==> src/rtl/uart_pkg.sv <==
// Shared definitions for the 16x-oversampled 8N1 receiver and its FIFO.
package uart_pkg;

   typedef enum logic [2:0] {
      ST_IDLE  = 3'd0,
      ST_START = 3'd1,
      ST_DATA  = 3'd2,
      ST_STOP  = 3'd3,
      ST_BREAK = 3'd4
   } rx_state_t;

   localparam int         OVERSAMPLE = 16;
   localparam logic [3:0] MID_TICK   = 4'd7;
   localparam logic [3:0] LAST_TICK  = 4'd15;
   localparam int         DATA_BITS  = 8;

endpackage

==> src/rtl/uart_rx_fifo.sv <==
// First-word-fall-through receive FIFO; a push into a full FIFO is only
// accepted when a real pop happens on the same clk.
module uart_rx_fifo
   import uart_pkg::*;
#(
   parameter int DEPTH  = 16,
   parameter int ADDR_W = 4
) (
   input  logic                 clk,
   input  logic                 rst,
   input  logic                 wr_en,
   input  logic [DATA_BITS-1:0] wr_data,
   input  logic                 rd_en,
   output logic [DATA_BITS-1:0] rd_data,
   output logic                 wr_drop,
   output logic                 empty,
   output logic                 half_full,
   output logic                 full
);

   localparam logic [ADDR_W:0]   CNT_ZERO = {(ADDR_W+1){1'b0}};
   localparam logic [ADDR_W:0]   CNT_ONE  = {{ADDR_W{1'b0}}, 1'b1};
   localparam logic [ADDR_W:0]   CNT_FULL = (ADDR_W+1)'(DEPTH);
   localparam logic [ADDR_W:0]   CNT_HALF = (ADDR_W+1)'(DEPTH / 2);
   localparam logic [ADDR_W-1:0] PTR_ONE  = {{(ADDR_W-1){1'b0}}, 1'b1};

   logic [DATA_BITS-1:0] mem_q [DEPTH];
   logic [DATA_BITS-1:0] mem_d [DEPTH];
   logic [ADDR_W-1:0]    wr_ptr_q, wr_ptr_d;
   logic [ADDR_W-1:0]    rd_ptr_q, rd_ptr_d;
   logic [ADDR_W:0]      count_q, count_d;
   logic                 rd_ok_s;
   logic                 wr_ok_s;

   // Accept/drop decisions, pointer and occupancy updates.
   always_comb begin
      mem_d    = mem_q;
      wr_ptr_d = wr_ptr_q;
      rd_ptr_d = rd_ptr_q;
      count_d  = count_q;
      rd_ok_s  = rd_en && (count_q != CNT_ZERO);
      wr_ok_s  = wr_en && ((count_q != CNT_FULL) || rd_ok_s);
      wr_drop  = wr_en && !wr_ok_s;
      if (wr_ok_s) begin
         mem_d[wr_ptr_q] = wr_data;
         wr_ptr_d        = wr_ptr_q + PTR_ONE;
      end else begin
         wr_ptr_d = wr_ptr_q;
      end
      if (rd_ok_s) begin
         rd_ptr_d = rd_ptr_q + PTR_ONE;
      end else begin
         rd_ptr_d = rd_ptr_q;
      end
      case ({wr_ok_s, rd_ok_s})
         2'b10:   count_d = count_q + CNT_ONE;
         2'b01:   count_d = count_q - CNT_ONE;
         default: count_d = count_q;
      endcase
   end

   // Storage, pointers and count; storage is cleared so the head reads 0 after reset.
   always_ff @(posedge clk) begin
      if (rst) begin
         for (int i = 0; i < DEPTH; i++) begin
            mem_q[i] <= {DATA_BITS{1'b0}};
         end
         wr_ptr_q <= {ADDR_W{1'b0}};
         rd_ptr_q <= {ADDR_W{1'b0}};
         count_q  <= CNT_ZERO;
      end else begin
         mem_q    <= mem_d;
         wr_ptr_q <= wr_ptr_d;
         rd_ptr_q <= rd_ptr_d;
         count_q  <= count_d;
      end
   end

   assign rd_data   = mem_q[rd_ptr_q];
   assign empty     = (count_q == CNT_ZERO);
   assign full      = (count_q == CNT_FULL);
   assign half_full = (count_q >= CNT_HALF);

endmodule

==> src/rtl/uart_rx16.sv <==
// 8N1 serial receiver: RxD synchroniser, 16x oversampling frame FSM,
// receive FIFO and sticky framing/overrun flags.
module uart_rx16
   import uart_pkg::*;
#(
   parameter int DEPTH       = 16,
   parameter int ADDR_W      = 4,
   parameter int SYNC_STAGES = 2
) (
   input  logic       clk,
   input  logic       rst,
   input  logic       en_16_x_baud,
   input  logic       serial_in,
   input  logic       buffer_read,
   input  logic       err_clear,
   output logic [7:0] data_out,
   output logic       buffer_data_present,
   output logic       buffer_half_full,
   output logic       buffer_full,
   output logic       framing_error,
   output logic       overrun
);

   localparam logic [2:0] LAST_BIT = 3'(DATA_BITS - 1);

   logic [SYNC_STAGES-1:0] sync_q, sync_d;
   rx_state_t              state_q, state_d;
   logic [3:0]             tick_q, tick_d;
   logic [2:0]             bit_q, bit_d;
   logic [DATA_BITS-1:0]   shift_q, shift_d;
   logic                   framing_q, framing_d;
   logic                   overrun_q, overrun_d;
   logic                   rx_s;
   logic                   push_s;
   logic                   frame_err_s;
   logic                   fifo_drop_s;
   logic                   fifo_empty_s;

   assign rx_s = sync_q[SYNC_STAGES-1];

   // Frame recovery; every decision is taken on a baud strobe only.
   always_comb begin
      sync_d      = {sync_q[SYNC_STAGES-2:0], serial_in};
      state_d     = state_q;
      tick_d      = tick_q;
      bit_d       = bit_q;
      shift_d     = shift_q;
      push_s      = 1'b0;
      frame_err_s = 1'b0;
      if (en_16_x_baud) begin
         case (state_q)
            ST_IDLE: begin
               if (!rx_s) begin
                  state_d = ST_START;
                  tick_d  = 4'd0;
               end else begin
                  state_d = ST_IDLE;
               end
            end
            ST_START: begin
               if (tick_q == MID_TICK) begin
                  // Re-check the line mid start bit to reject short glitches.
                  if (!rx_s) begin
                     state_d = ST_DATA;
                     tick_d  = 4'd0;
                     bit_d   = 3'd0;
                  end else begin
                     state_d = ST_IDLE;
                  end
               end else begin
                  tick_d = tick_q + 4'd1;
               end
            end
            ST_DATA: begin
               tick_d = tick_q + 4'd1;
               if (tick_q == LAST_TICK) begin
                  shift_d = {rx_s, shift_q[DATA_BITS-1:1]};
                  if (bit_q == LAST_BIT) begin
                     state_d = ST_STOP;
                  end else begin
                     bit_d = bit_q + 3'd1;
                  end
               end else begin
                  shift_d = shift_q;
               end
            end
            ST_STOP: begin
               tick_d = tick_q + 4'd1;
               if (tick_q == LAST_TICK) begin
                  if (rx_s) begin
                     push_s  = 1'b1;
                     state_d = ST_IDLE;
                  end else begin
                     frame_err_s = 1'b1;
                     state_d     = ST_BREAK;
                  end
               end else begin
                  state_d = ST_STOP;
               end
            end
            ST_BREAK: begin
               if (rx_s) begin
                  state_d = ST_IDLE;
               end else begin
                  state_d = ST_BREAK;
               end
            end
            default: state_d = ST_IDLE;
         endcase
      end else begin
         state_d = state_q;
      end
   end

   // Sticky error flags; a new error on the clear clk keeps the flag set.
   always_comb begin
      if (frame_err_s) begin
         framing_d = 1'b1;
      end else if (err_clear) begin
         framing_d = 1'b0;
      end else begin
         framing_d = framing_q;
      end
      if (push_s && fifo_drop_s) begin
         overrun_d = 1'b1;
      end else if (err_clear) begin
         overrun_d = 1'b0;
      end else begin
         overrun_d = overrun_q;
      end
   end

   // Synchroniser, FSM and flag registers.
   always_ff @(posedge clk) begin
      if (rst) begin
         sync_q    <= {SYNC_STAGES{1'b1}};
         state_q   <= ST_IDLE;
         tick_q    <= 4'd0;
         bit_q     <= 3'd0;
         shift_q   <= {DATA_BITS{1'b0}};
         framing_q <= 1'b0;
         overrun_q <= 1'b0;
      end else begin
         sync_q    <= sync_d;
         state_q   <= state_d;
         tick_q    <= tick_d;
         bit_q     <= bit_d;
         shift_q   <= shift_d;
         framing_q <= framing_d;
         overrun_q <= overrun_d;
      end
   end

   uart_rx_fifo #(
      .DEPTH  (DEPTH),
      .ADDR_W (ADDR_W)
   ) u_fifo (
      .clk       (clk),
      .rst       (rst),
      .wr_en     (push_s),
      .wr_data   (shift_q),
      .rd_en     (buffer_read),
      .rd_data   (data_out),
      .wr_drop   (fifo_drop_s),
      .empty     (fifo_empty_s),
      .half_full (buffer_half_full),
      .full      (buffer_full)
   );

   assign buffer_data_present = !fifo_empty_s;
   assign framing_error       = framing_q;
   assign overrun             = overrun_q;

endmodule
==> config.mk <==
export PLATFORM = asap7
export DESIGN_NAME = uart_rx16
export DESIGN_NICKNAME = d
export VERILOG_FILES = /design/src/rtl/uart_pkg.sv /design/src/rtl/uart_rx_fifo.sv /design/src/rtl/uart_rx16.sv
export SDC_FILE = /design/constraint.sdc
export NUM_CORES = 1
export LEC_CHECK = 0
export BUFFER_PORTS_ARGS = -buffer_cell BUFx4_ASAP7_75t_R
export CAP_MARGIN = 20
export CORE_MARGIN = 1.2
export CORE_UTILIZATION = 50
export CORNER = TC
export DETAILED_ROUTE_END_ITERATION = 12
export GPL_TIMING_DRIVEN = 0
export HOLD_SLACK_MARGIN = 2.0
export PLACE_DENSITY = 0.73
export SYNTH_ARGS = -nofsm -noshare
export SYNTH_HDL_FRONTEND = slang
export SYNTH_HIERARCHICAL = 1
export SYNTH_MINIMUM_KEEP_SIZE = 0
export SYNTH_SLANG_ARGS = --single-unit
export TNS_END_PERCENT = 100
==> constraint.sdc <==
# times in ps, capacitances in fF
create_clock -name clk -period 980 [get_ports clk]
set_clock_uncertainty 20 [all_clocks]
set_input_delay 196 -clock clk [delete_from_list [all_inputs] [get_ports clk]]
set_output_delay 196 -clock clk [all_outputs]
set_load 0.5 [all_outputs]
==> asap7_excerpts/config.mk <==
# From asap7/config.mk (excerpt)
# A value set with ?= is a default, which the design's own settings replace.
export DONT_USE_CELLS          = *x1p*_ASAP7* *xp*_ASAP7*
export DONT_USE_CELLS          += SDF* ICG*
export IO_PLACER_H             ?= M4
export IO_PLACER_V             ?= M5
export MIN_ROUTING_LAYER       ?= M2
export MIN_CLK_ROUTING_LAYER   ?= M4
export MAX_ROUTING_LAYER       ?= M7
==> asap7_excerpts/tech.lef <==
# From asap7/lef/asap7_tech_1x_201209.lef (excerpt)
LAYER M2
  TYPE ROUTING ;
  DIRECTION HORIZONTAL ;
  WIDTH 0.018 ;
  PITCH 0.045 0.036 ;
END M2
LAYER M3
  TYPE ROUTING ;
  DIRECTION VERTICAL ;
  PITCH 0.036 ;
  WIDTH 0.018 ;
END M3
LAYER M4
  TYPE ROUTING ;
  DIRECTION HORIZONTAL ;
  PITCH 0.048 ;
  WIDTH 0.024 ;
END M4
LAYER M5
  TYPE ROUTING ;
  DIRECTION VERTICAL ;
  PITCH 0.048 ;
  WIDTH 0.024 ;
END M5
LAYER M6
  TYPE ROUTING ;
  DIRECTION HORIZONTAL ;
  PITCH 0.064 ;
  WIDTH 0.032 ;
END M6
LAYER M7
  TYPE ROUTING ;
  DIRECTION VERTICAL ;
  PITCH 0.064 ;
  WIDTH 0.032 ;
  TYPE ROUTING ;
  DIRECTION VERTICAL ;
END M7
# From asap7/lef/asap7sc7p5t_28_R_1x_220121a.lef (excerpt)
SITE asap7sc7p5t
  CLASS CORE ;
  SIZE 0.054 BY 0.270 ;
END asap7sc7p5t
==> asap7_excerpts/setRC.tcl <==
# From asap7/setRC.tcl (excerpt)
# kohm/um and fF/um, for estimates until the routed wires are extracted.
set_layer_rc -layer M2 -resistance 4.62311E-02 -capacitance 1.84542E-01
set_layer_rc -layer M3 -resistance 3.63251E-02 -capacitance 1.53955E-01
set_layer_rc -layer M4 -resistance 2.03083E-02 -capacitance 1.89434E-01
set_layer_rc -layer M5 -resistance 1.93005E-02 -capacitance 1.71593E-01
set_layer_rc -layer M6 -resistance 1.18619E-02 -capacitance 1.76146E-01
set_layer_rc -layer M7 -resistance 1.25311E-02 -capacitance 1.47030E-01
set_wire_rc -signal -resistance 3.23151E-02 -capacitance 1.73323E-01
set_wire_rc -clock -resistance 5.13971E-02 -capacitance 1.44549E-01
==> asap7_excerpts/cells.lib <==
/* Parts of the Liberty data used for synthesis and timing (excerpt, values as in the source). It
   holds, for a selection of cell families, the type with the most total area after synthesis. Some
   cells of the worst setup path after layout are included. Delay tables are given for some arcs of
   that path, cut to the rows and columns near its slews and loads. Of an arc's conditions, only
   those that set its delay on the path are kept. Further tables are examples, with their first few
   index points only. All files have the units and conditions of the first. Other cells, attributes
   and tables are omitted. */
/* asap7/lib/NLDM/asap7sc7p5t_AO_RVT_TT_nldm_211120.lib.gz */
library (asap7sc7p5t_AO_RVT_TT_nldm_211120) {
  delay_model : table_lookup;
  capacitive_load_unit (1,ff);
  leakage_power_unit : "1pW";
  time_unit : "1ps";
  voltage_unit : "1V";
  nom_temperature : 25;
  nom_voltage : 0.7;
  operating_conditions (PVT_0P7V_25C) {
    process : 1;
    temperature : 25;
    voltage : 0.7;
  }
  lu_table_template (delay_template_7x7_x1) {
    variable_1 : input_net_transition;
    variable_2 : total_output_net_capacitance;
  }
  cell (AO21x1_ASAP7_75t_R) {
    area : 0.08748;
    pin (Y) {
      direction : output;
      function : "(A1 * A2) + (B)";
      timing () {
        related_pin : "B";
        timing_sense : positive_unate;
        timing_type : combinational;
        when : "(!A1 * A2)";
        cell_fall (delay_template_7x7_x1) {
          index_1 ("10, 20");
          index_2 ("0.72, 1.44, 2.88");
          values ( \
            "22.0584, 25.1099, 30.3734", \
            "24.6174, 27.6486, 32.9208" \
          );
        }
      }
    }
    pin (A1) {
      direction : input;
      capacitance : 0.556025;
    }
    pin (A2) {
      direction : input;
      capacitance : 0.57002;
    }
    pin (B) {
      direction : input;
      capacitance : 0.570737;
    }
  }
}
/* asap7/lib/NLDM/asap7sc7p5t_INVBUF_RVT_TT_nldm_220122.lib.gz */
library (asap7sc7p5t_INVBUF_RVT_TT_nldm_211120) {
  lu_table_template (delay_template_7x7_x1) {
    variable_1 : input_net_transition;
    variable_2 : total_output_net_capacitance;
  }
  cell (BUFx4_ASAP7_75t_R) {
    area : 0.10206;
    pin (Y) {
      direction : output;
      function : "A";
      timing () {
        related_pin : "A";
        timing_sense : positive_unate;
        timing_type : combinational;
        cell_fall (delay_template_7x7_x1) {
          index_1 ("5, 10, 20, 40");
          index_2 ("2.88, 5.76, 11.52");
          values ( \
            "26.2343, 29.8807, 35.8191", \
            "27.8941, 31.5193, 37.4587", \
            "31.4725, 35.1102, 41.0524", \
            "38.9116, 42.5448, 48.4766" \
          );
        }
      }
    }
    pin (A) {
      direction : input;
      capacitance : 0.538751;
    }
  }
}
/* asap7/lib/NLDM/asap7sc7p5t_OA_RVT_TT_nldm_211120.lib.gz */
library (asap7sc7p5t_OA_RVT_TT_nldm_211120) {
  cell (OA211x2_ASAP7_75t_R) {
    area : 0.11664;
    leakage_power () {
      value : 158.446;
    }
    pin (Y) {
      direction : output;
      function : "(A1 * B * C) + (A2 * B * C)";
    }
    pin (A1) {
      direction : input;
      capacitance : 0.488092;
    }
    pin (A2) {
      direction : input;
      capacitance : 0.516908;
    }
    pin (B) {
      direction : input;
      capacitance : 0.393812;
    }
    pin (C) {
      direction : input;
      capacitance : 0.404454;
    }
  }
}
/* asap7/lib/NLDM/asap7sc7p5t_SEQ_RVT_TT_nldm_220123.lib */
library (asap7sc7p5t_SEQ_RVT_TT_nldm_220123) {
  lu_table_template (delay_template_7x7) {
    variable_1 : input_net_transition;
    variable_2 : total_output_net_capacitance;
  }
  power_lut_template (passive_power_template_7x1) {
    variable_1 : input_transition_time;
  }
  cell (DFFHQNx1_ASAP7_75t_R) {
    area : 0.2916;
    leakage_power () {
      value : 229.737;
    }
    pin (QN) {
      direction : output;
      function : "IQN";
      timing () {
        related_pin : "CLK";
        timing_sense : non_unate;
        timing_type : rising_edge;
        cell_rise (delay_template_7x7) {
          index_1 ("10, 20");
          index_2 ("2.88, 5.76");
          values ( \
            "61.4278, 74.7336", \
            "64.6866, 77.9935" \
          );
        }
      }
    }
    pin (CLK) {
      direction : input;
      capacitance : 0.474736;
      internal_power () {
        when : "(!D * !QN)";
        fall_power (passive_power_template_7x1) {
          index_1 ("5, 10, 20");
          values ( \
            "0.573837, 0.570405, 0.564506" \
          );
        }
      }
    }
    pin (D) {
      direction : input;
      capacitance : 0.558822;
    }
    ff (IQN,IQNN) {
      clocked_on : "CLK";
      next_state : "!D";
    }
  }
}
/* asap7/lib/NLDM/asap7sc7p5t_SIMPLE_RVT_TT_nldm_211120.lib.gz */
library (asap7sc7p5t_SIMPLE_RVT_TT_nldm_211120) {
  lu_table_template (delay_template_7x7_x1) {
    variable_1 : input_net_transition;
    variable_2 : total_output_net_capacitance;
  }
  cell (AND3x1_ASAP7_75t_R) {
    area : 0.08748;
    pin (Y) {
      direction : output;
      function : "(A * B * C)";
      timing () {
        related_pin : "C";
        timing_sense : positive_unate;
        timing_type : combinational;
        cell_fall (delay_template_7x7_x1) {
          index_1 ("10, 20, 40");
          index_2 ("0.72, 1.44, 2.88");
          values ( \
            "17.0598, 19.7513, 24.6789", \
            "20.4921, 23.1757, 28.1149", \
            "25.9776, 28.7748, 33.8401" \
          );
        }
      }
    }
    pin (A) {
      direction : input;
      capacitance : 0.589755;
    }
    pin (B) {
      direction : input;
      capacitance : 0.553015;
    }
    pin (C) {
      direction : input;
      capacitance : 0.55229;
    }
  }
  cell (NAND2x1_ASAP7_75t_R) {
    area : 0.08748;
    leakage_power () {
      value : 91.2355;
    }
    pin (Y) {
      direction : output;
      function : "(!A) + (!B)";
      timing () {
        related_pin : "B";
        timing_sense : negative_unate;
        timing_type : combinational;
        cell_fall (delay_template_7x7_x1) {
          index_1 ("40, 80, 160");
          index_2 ("0.72, 1.44, 2.88");
          values ( \
            "12.9037, 16.8992, 23.1671", \
            "15.9811, 21.3879, 30.0204", \
            "19.2702, 26.6206, 38.4652" \
          );
        }
      }
    }
    pin (A) {
      direction : input;
      capacitance : 0.990183;
    }
    pin (B) {
      direction : input;
      capacitance : 0.990331;
    }
  }
  cell (OR3x1_ASAP7_75t_R) {
    area : 0.08748;
    pin (Y) {
      direction : output;
      function : "(A) + (B) + (C)";
      timing () {
        related_pin : "C";
        timing_sense : positive_unate;
        timing_type : combinational;
        cell_fall (delay_template_7x7_x1) {
          index_1 ("10, 20, 40");
          index_2 ("0.72, 1.44");
          values ( \
            "29.074, 32.6708", \
            "31.1625, 34.7543", \
            "34.8504, 38.4776" \
          );
        }
      }
    }
    pin (A) {
      direction : input;
      capacitance : 0.591509;
    }
    pin (B) {
      direction : input;
      capacitance : 0.553062;
    }
    pin (C) {
      direction : input;
      capacitance : 0.553348;
    }
  }
}
## Yosys cells after proc, flatten, opt, wreduce, memory -nomap -nowiden

Index checks and enable logic that the tools add are counted.

- Add/sub/neg operators: 6
- Magnitude comparators: 4
- Equality and inequality tests: 16
- Multiplexer cells: 34
- Bitwise logic cells: 2
- Reduce and logical (&&, ||, !) cells: 21

Operator list:

| cell | number |
|---|---|
| $bwmux W128 | 1 |
| $bmux W8 S4 | 1 |
| $demux W8 S4 | 1 |
| $mux W3 | 9 |
| $mux W8 | 3 |
| $pmux W3 S5 | 1 |
| $add A4 B1 Y4 const B | 3 |
| $mux W1 | 12 |
| $pmux W4 S3 | 1 |
| $ge A5 B5 Y1 const B | 2 |
| $ne A2 B2 Y1 const B | 5 |
| $not A4 Y5 | 2 |
| $pmux W5 S2 | 1 |
| $mux W4 | 2 |
| $reduce_bool A2 Y1 | 4 |
| $eq A3 B2 Y1 const B | 2 |
| $eq A3 B3 Y1 const B | 2 |
| $pmux W3 S2 | 1 |
| $reduce_and A6 Y1 | 1 |
| $add A5 B1 Y5 const B | 1 |
| $eq A5 B5 Y1 const B | 1 |
| $ge A5 B4 Y1 const B | 1 |
| $logic_and A1 B1 Y1 | 5 |
| $logic_not A5 Y1 | 1 |
| 19 further kinds | 20 |

- Register bits after elaboration: 163
- Input port bits: 6
- Word-level logic and storage cells: 109

## Logic depth before layout (Yosys ltp)

- Depth in word-level cells: 9
- Depth in mapped cells: 16
- Gate-level depth less buffers: 14

## Cells and area by module

Netlist, hierarchy kept.

By module, submodules not included:

| module | times used | cells an instance | area an instance (µm²) | seq. area each (µm²) |
|---|---|---|---|---|
| uart_rx_fifo | 1 | 813 | 105.428 | 41.116 |
| uart_rx16 | 1 | 135 | 17.161 | 6.415 |

## Worst setup path after synthesis

OpenSTA, ideal clock, no wires.

- Kind: input-to-reg
- Start: input port en_16_x_baud
- End: register u_fifo.count_q[3]
- Library setup time: 17.3 ps
- Arrival time: 564.5 ps
- Path slack: 378.3 ps
- Stages: 15
- Cells stage by stage: INVx1 > OR2x2 > OR3x1 > INVx1 > BUFx6f > OR3x1 > INVx1 > FAx1 > INVx1 > FAx1 > INVx1 > OR4x1 > OA211x2 > XOR2x2 > AND2x2

- Word-level cells in the longest chain between the ends: 4
- Elaborated cells between the ends (all ways): 6
- Classes of those cells: 2 x eq/ne; 2 x mux; 2 x reduce/logical

RTL lines:

| item | RTL line | RTL |
|---|---|---|
| from (decl) | uart_rx16.sv:12 | `input logic en_16_x_baud,` |
| $mux W1 * | uart_rx16.sv:50 | `if (en_16_x_baud) begin` |
| via push_s | uart_rx16.sv:34 | `logic push_s;` |
| $logic_and A1 B1 Y1 * | uart_rx_fifo.sv:42 | `wr_ok_s = wr_en && ((count_q != CNT_FULL) \|\| rd_ok_s);` |
| $eq A2 B1 Y1 or $eq A2 B2 Y1 (tied branches) | uart_rx_fifo.sv:55 | `case ({wr_ok_s, rd_ok_s})` |
| $pmux W5 S2 or $reduce_bool A2 Y1 (tied branches) | -- |  |
| to (signal assigned) | uart_rx_fifo.sv:75 | `count_q <= count_d;` |
| to (decl) | uart_rx_fifo.sv:31 | `logic [ADDR_W:0] count_q, count_d;` |

The timed path passes the listed nets; every way through them passes the cells marked *.
A chain may end at the register's enable or synchronous reset.

## Worst setup path in the final report

- Start: register u_fifo.rd_ptr_q[0]
- End: output port data_out[7]

- Word-level cells in the longest chain between the ends: 4

RTL lines:

| item | RTL line | RTL |
|---|---|---|
| from (decl) | uart_rx_fifo.sv:30 | `logic [ADDR_W-1:0] rd_ptr_q, rd_ptr_d;` |
| from (signal assigned) | uart_rx_fifo.sv:69 | `rd_ptr_q <= {ADDR_W{1'b0}};` |
| from (signal assigned) | uart_rx_fifo.sv:74 | `rd_ptr_q <= rd_ptr_d;` |
| $not A4 Y5 (implied by the code) | uart_rx_fifo.sv:79 | `assign rd_data = mem_q[rd_ptr_q];` |
| $bmux W8 S4 | uart_rx_fifo.sv:79 |  |
| $mux W8 (implied by the code) (2 in series) | uart_rx_fifo.sv:79 |  |
| to (decl) | uart_rx16.sv:16 | `output logic [7:0] data_out,` |

No other way between the ends. The select of a mux whose other input is x is not followed.

## Cells and area after synthesis, for the excerpt's cell types

Cells by type:

| cell type | number | area of all instances (µm²) |
|---|---|---|
| DFFHQNx1 | 163 | 47.531 |
| OA211x2 | 199 | 23.211 |
| NAND2x1 | 204 | 17.846 |
| OR3x1 | 43 | 3.762 |
| AO21x1 | 31 | 2.712 |
| AND3x1 | 18 | 1.575 |
| other types (33) | 290 | 25.952 |
| all cells | 948 | 122.589 |

## Slew, load and delay along the final worst setup path

Loads are pin plus wire capacitance. Wire resistance can move a delay away from a plain table lookup.

- Kind: reg-to-output
- Launch clock arrival: 83.0 ps

Arc by arc:

| cell type | arc | edge in and out | input wire delay (ps) | slew at the input (ps) | fanout | load capacitance (fF) | arc delay (ps) | output arrival (ps) |
|---|---|---|---|---|---|---|---|---|
| DFFHQNx1 | CLK to QN | rise to rise | 0.0 | 15.4 | 4 | 3.29 | 64.9 | 147.9 |
| BUFx2 | A to Y | rise to rise | 0.5 | 41.3 | 10 | 9.26 | 43.4 | 191.8 |
| BUFx2 | A to Y | rise to rise | 0.8 | 47.4 | 10 | 13.73 | 53.6 | 246.2 |
| NAND2x1 | B to Y | rise to fall | 2.4 | 67.6 | 1 | 0.84 | 15.8 | 264.4 |
| OA211x2 | C to Y | fall to fall | 0.1 | 19.5 | 1 | 0.62 | 39.6 | 304.1 |
| OR3x1 | C to Y | fall to fall | 0.0 | 12.6 | 1 | 1.13 | 31.6 | 335.8 |
| AND3x1 | C to Y | fall to fall | 0.2 | 15.4 | 1 | 1.27 | 20.9 | 356.8 |
| AO21x1 | B to Y | fall to fall | 0.3 | 13.2 | 1 | 1.54 | 26.2 | 383.3 |
| BUFx4 | A to Y | fall to fall | 0.3 | 15.7 | 1 | 0.69 | 27.2 | 410.7 |

- Arrival time: 410.8 ps
- Required time: 764.0 ps
- Path slack: 353.2 ps

==> results_dict.tcl <==
set metrics [dict create \
    status "completed" \
    finalHoldViolCount 0 \
    gp_congestion 0.603 \
    chipWidth_um 18.1 \
    ant_nets 0 \
    cts_setup_buffers 0 \
    synthCells 948 \
    synth_top_cell_by_area "DFFHQNx1" \
    syn-cell-area_um2 123 \
    layout_commonest_cell "NAND2x1" \
    crit_slowest_cell "DFFHQNx1" \
    drive_above_1_share_pct 39.6 \
    timing.fmax_mhz 1600 \
    core_area_um2 240 \
    grt_pass1_wl_um 4160 \
    m3_usage_pct 19.1 \
    min_period_over_period_pct 64.0 \
    vias 8594 \
    grt_max_degree 17 \
    cts_made_buffers 17 \
    cts_max_level 4 \
    wl_per_cell_um 2.47 \
    crit_type "reg2out" \
    regArea_um2 47.5 \
    cp.required_ps 764 \
    num_antenna_cells 0 \
    synth_cell_types 39 \
    grt_use_m2_pct 26.8 \
    nets 993 \
    crit_fanout 10 \
    wl_um 2740 \
    drv_cap 0 \
    cts_resized 0 \
    clk_pin_slew_worst_paths_ps 16 \
    drc 0 \
    first_global_vias 7422 \
    holdCritPathClass "reg2reg" \
    cts_tree "built" \
    io_buffers 18 \
    min_path_cells 1 \
    setup_violations 0 \
    cellLeakagePower_uw 0.145 \
    ys_seq_area_share_pct 38.8 \
    fin_crit_ps 627 \
    worst_pin_slew_ps 81.5 \
    ys_seq_elements 163 \
    multi_input_area_um2 60.8 \
    rows 57 \
    nFillCells 1224 \
    maxSlewViolCount 0 \
    synth_top_area_share_pct 38.8 \
    synth_area_leaders "DFFHQNx1, OA211x2, NAND2x1, INVx1, OR3x1" \
    drt_iter0_drc 224 \
    yosys_warnings 33 \
    start_util_pct 51.0 \
    endpoint_kind "primary output" \
    rsz0062_at_grt "no" \
    grt_usage_pct 10.2 \
    relSlewSlack_pct 74.5 \
    top_usage_layer "M2" \
    drt_pass1_iterations 4 \
    ff2ff_path_depth 15 \
    die_h_um 18.1 \
    crit_arrival_ps 411 \
    clkSinkCount 163 \
    clockRootBuffer "BUFx4" \
    final_util_pct 55.8 \
    fin_ws_ps 353 \
    crit_chain "BUFx2 -> BUFx2 -> NAND2x1 -> OA211x2 -> OR3x1 -> AND3x1 -> AO21x1 -> BUFx4" \
    worst_path_largest_cell_delay_ps 65 \
    via_per_inst 7.73 \
    cts_hold_buffers 0 \
    clk_latency_ps 89 \
    cpMostUsedCell "BUFx2" \
    overflow 0 \
    tns_ps 0 \
    grt_use_m4_pct 2.58 \
    powerDensity_mw_per_mm2 4340 \
    post-place-ws_ps 326 \
    dp_hpwl_um 1910 \
    cp-start-kind "flip-flop" \
    area_growth_pct 9.34 \
    die_area_um2 326 \
    synth.avg_cell_area_um2 0.129 \
    syn-num-nets 956 \
    cts.path.max_buffers 2 \
    ios 19 \
    mostFrequentLayoutCells "NAND2x1, OA211x2, DFFHQNx1" \
    peakVddDrop_uv 2330 \
]
## path summary, 6_finish.rpt
path / from / end / slack, ps
worst max-delay path: u_fifo/rd_ptr_q[0] / data_out[7] / 353
worst min-delay path: sync_q[0] / sync_q[1] / 26
worst max register to register: tick_q[3] / u_fifo/count_q[3] / 428
worst min register to register: sync_q[0] / sync_q[1] / 26
## worst max-delay path, delay by kind of cell, from the launching register on
kind	cells	cell delay [ps]
buf+inv	3	124
simple gates	3	68
compound gates	2	66
flops	1	65
## power breakdown
part	switching (uW)	internal (uW)
logic	88.8	82.8
registers	4.06	206
clock network	80.2	120
total	173	409
## final cells by class
class	count	share of cell area, %
clock buffers	26	4.11
well taps	114	2.48
flip-flops and latches	163	35.5
plain buffers	94	7.53
repair buffers	18	1.37
multi-input cells	596	45.3
inverters	95	3.12
clock inverters	6	0.577
## cell usage after synthesis
library cell and count:
OR2x4 1, FAx1 2, AND2x4 1, OR3x1 43, XNOR2x1 1, OA21x2 8, OR2x2 10, OR5x1 1
INVx2 2, BUFx2 50, AND5x1 1, OR4x2 7, OR4x1 5, AND2x2 14, OA211x2 199, BUFx4f 1
AND3x2 1, NAND2x2 1, NOR3x1 1, NAND2x1 204, NOR2x1 5, AOI21x1 6, OAI21x1 19, INVx1 93
NAND3x1 2, AND4x1 3, OA22x2 1, OR5x2 1, BUFx12f 9, DFFHQNx1 163, BUFx6f 17, XOR2x2 2
XNOR2x2 2, BUFx3 17, AO21x1 31, AOI211x1 3, AO221x1 2, AO31x2 1, AND3x1 18
## routing by layer
metal,vias to the layer above,part of all wire [%],routed length [um]
M7,-,0,0
M6,0,0,0
M5,0,0.77,21
M4,18,11,290
M3,548,47,1290
M2,4712,42,1140
M1,3316,-,-
## stage by stage
stage / area, um^2 / cells / total power (uW) / hold slack [ps]
floorplan: 123 / 948 / 353 / 25.7
global placement: 128 / 1080 / 386 / 26.0
detailed placement: 128 / 1080 / 387 / 26.1
CTS: 134 / 1112 / 581 / 26.1
global route: 134 / 1112 / 595 / 26.7
finish: 134 / 1112 / 582 / 26.0
## flip-flops by register name (all words and copies together) (netlist names)
name,cells
bit_q,3
framing_error,1
u_fifo/rd_ptr_q,4
sync_q,2
u_fifo/count_q,5
overrun,1
state_q,3
u_fifo/wr_ptr_q,4
shift_q,8
u_fifo/mem_q,128
tick_q,4
## cells by family (layout without fill, tap and decap cells)
kind of cell	Yosys count	count (layout)	share of synthesized area, %
fa+ha+maj	2	2	0.333
simple gates	319	319	23.4
buf+inv	189	239	11.6
xor+xnor	5	5	0.666
compound gates	270	270	25.2
flops	163	163	38.8
Note: power is estimated with default switching activity, not from simulation.
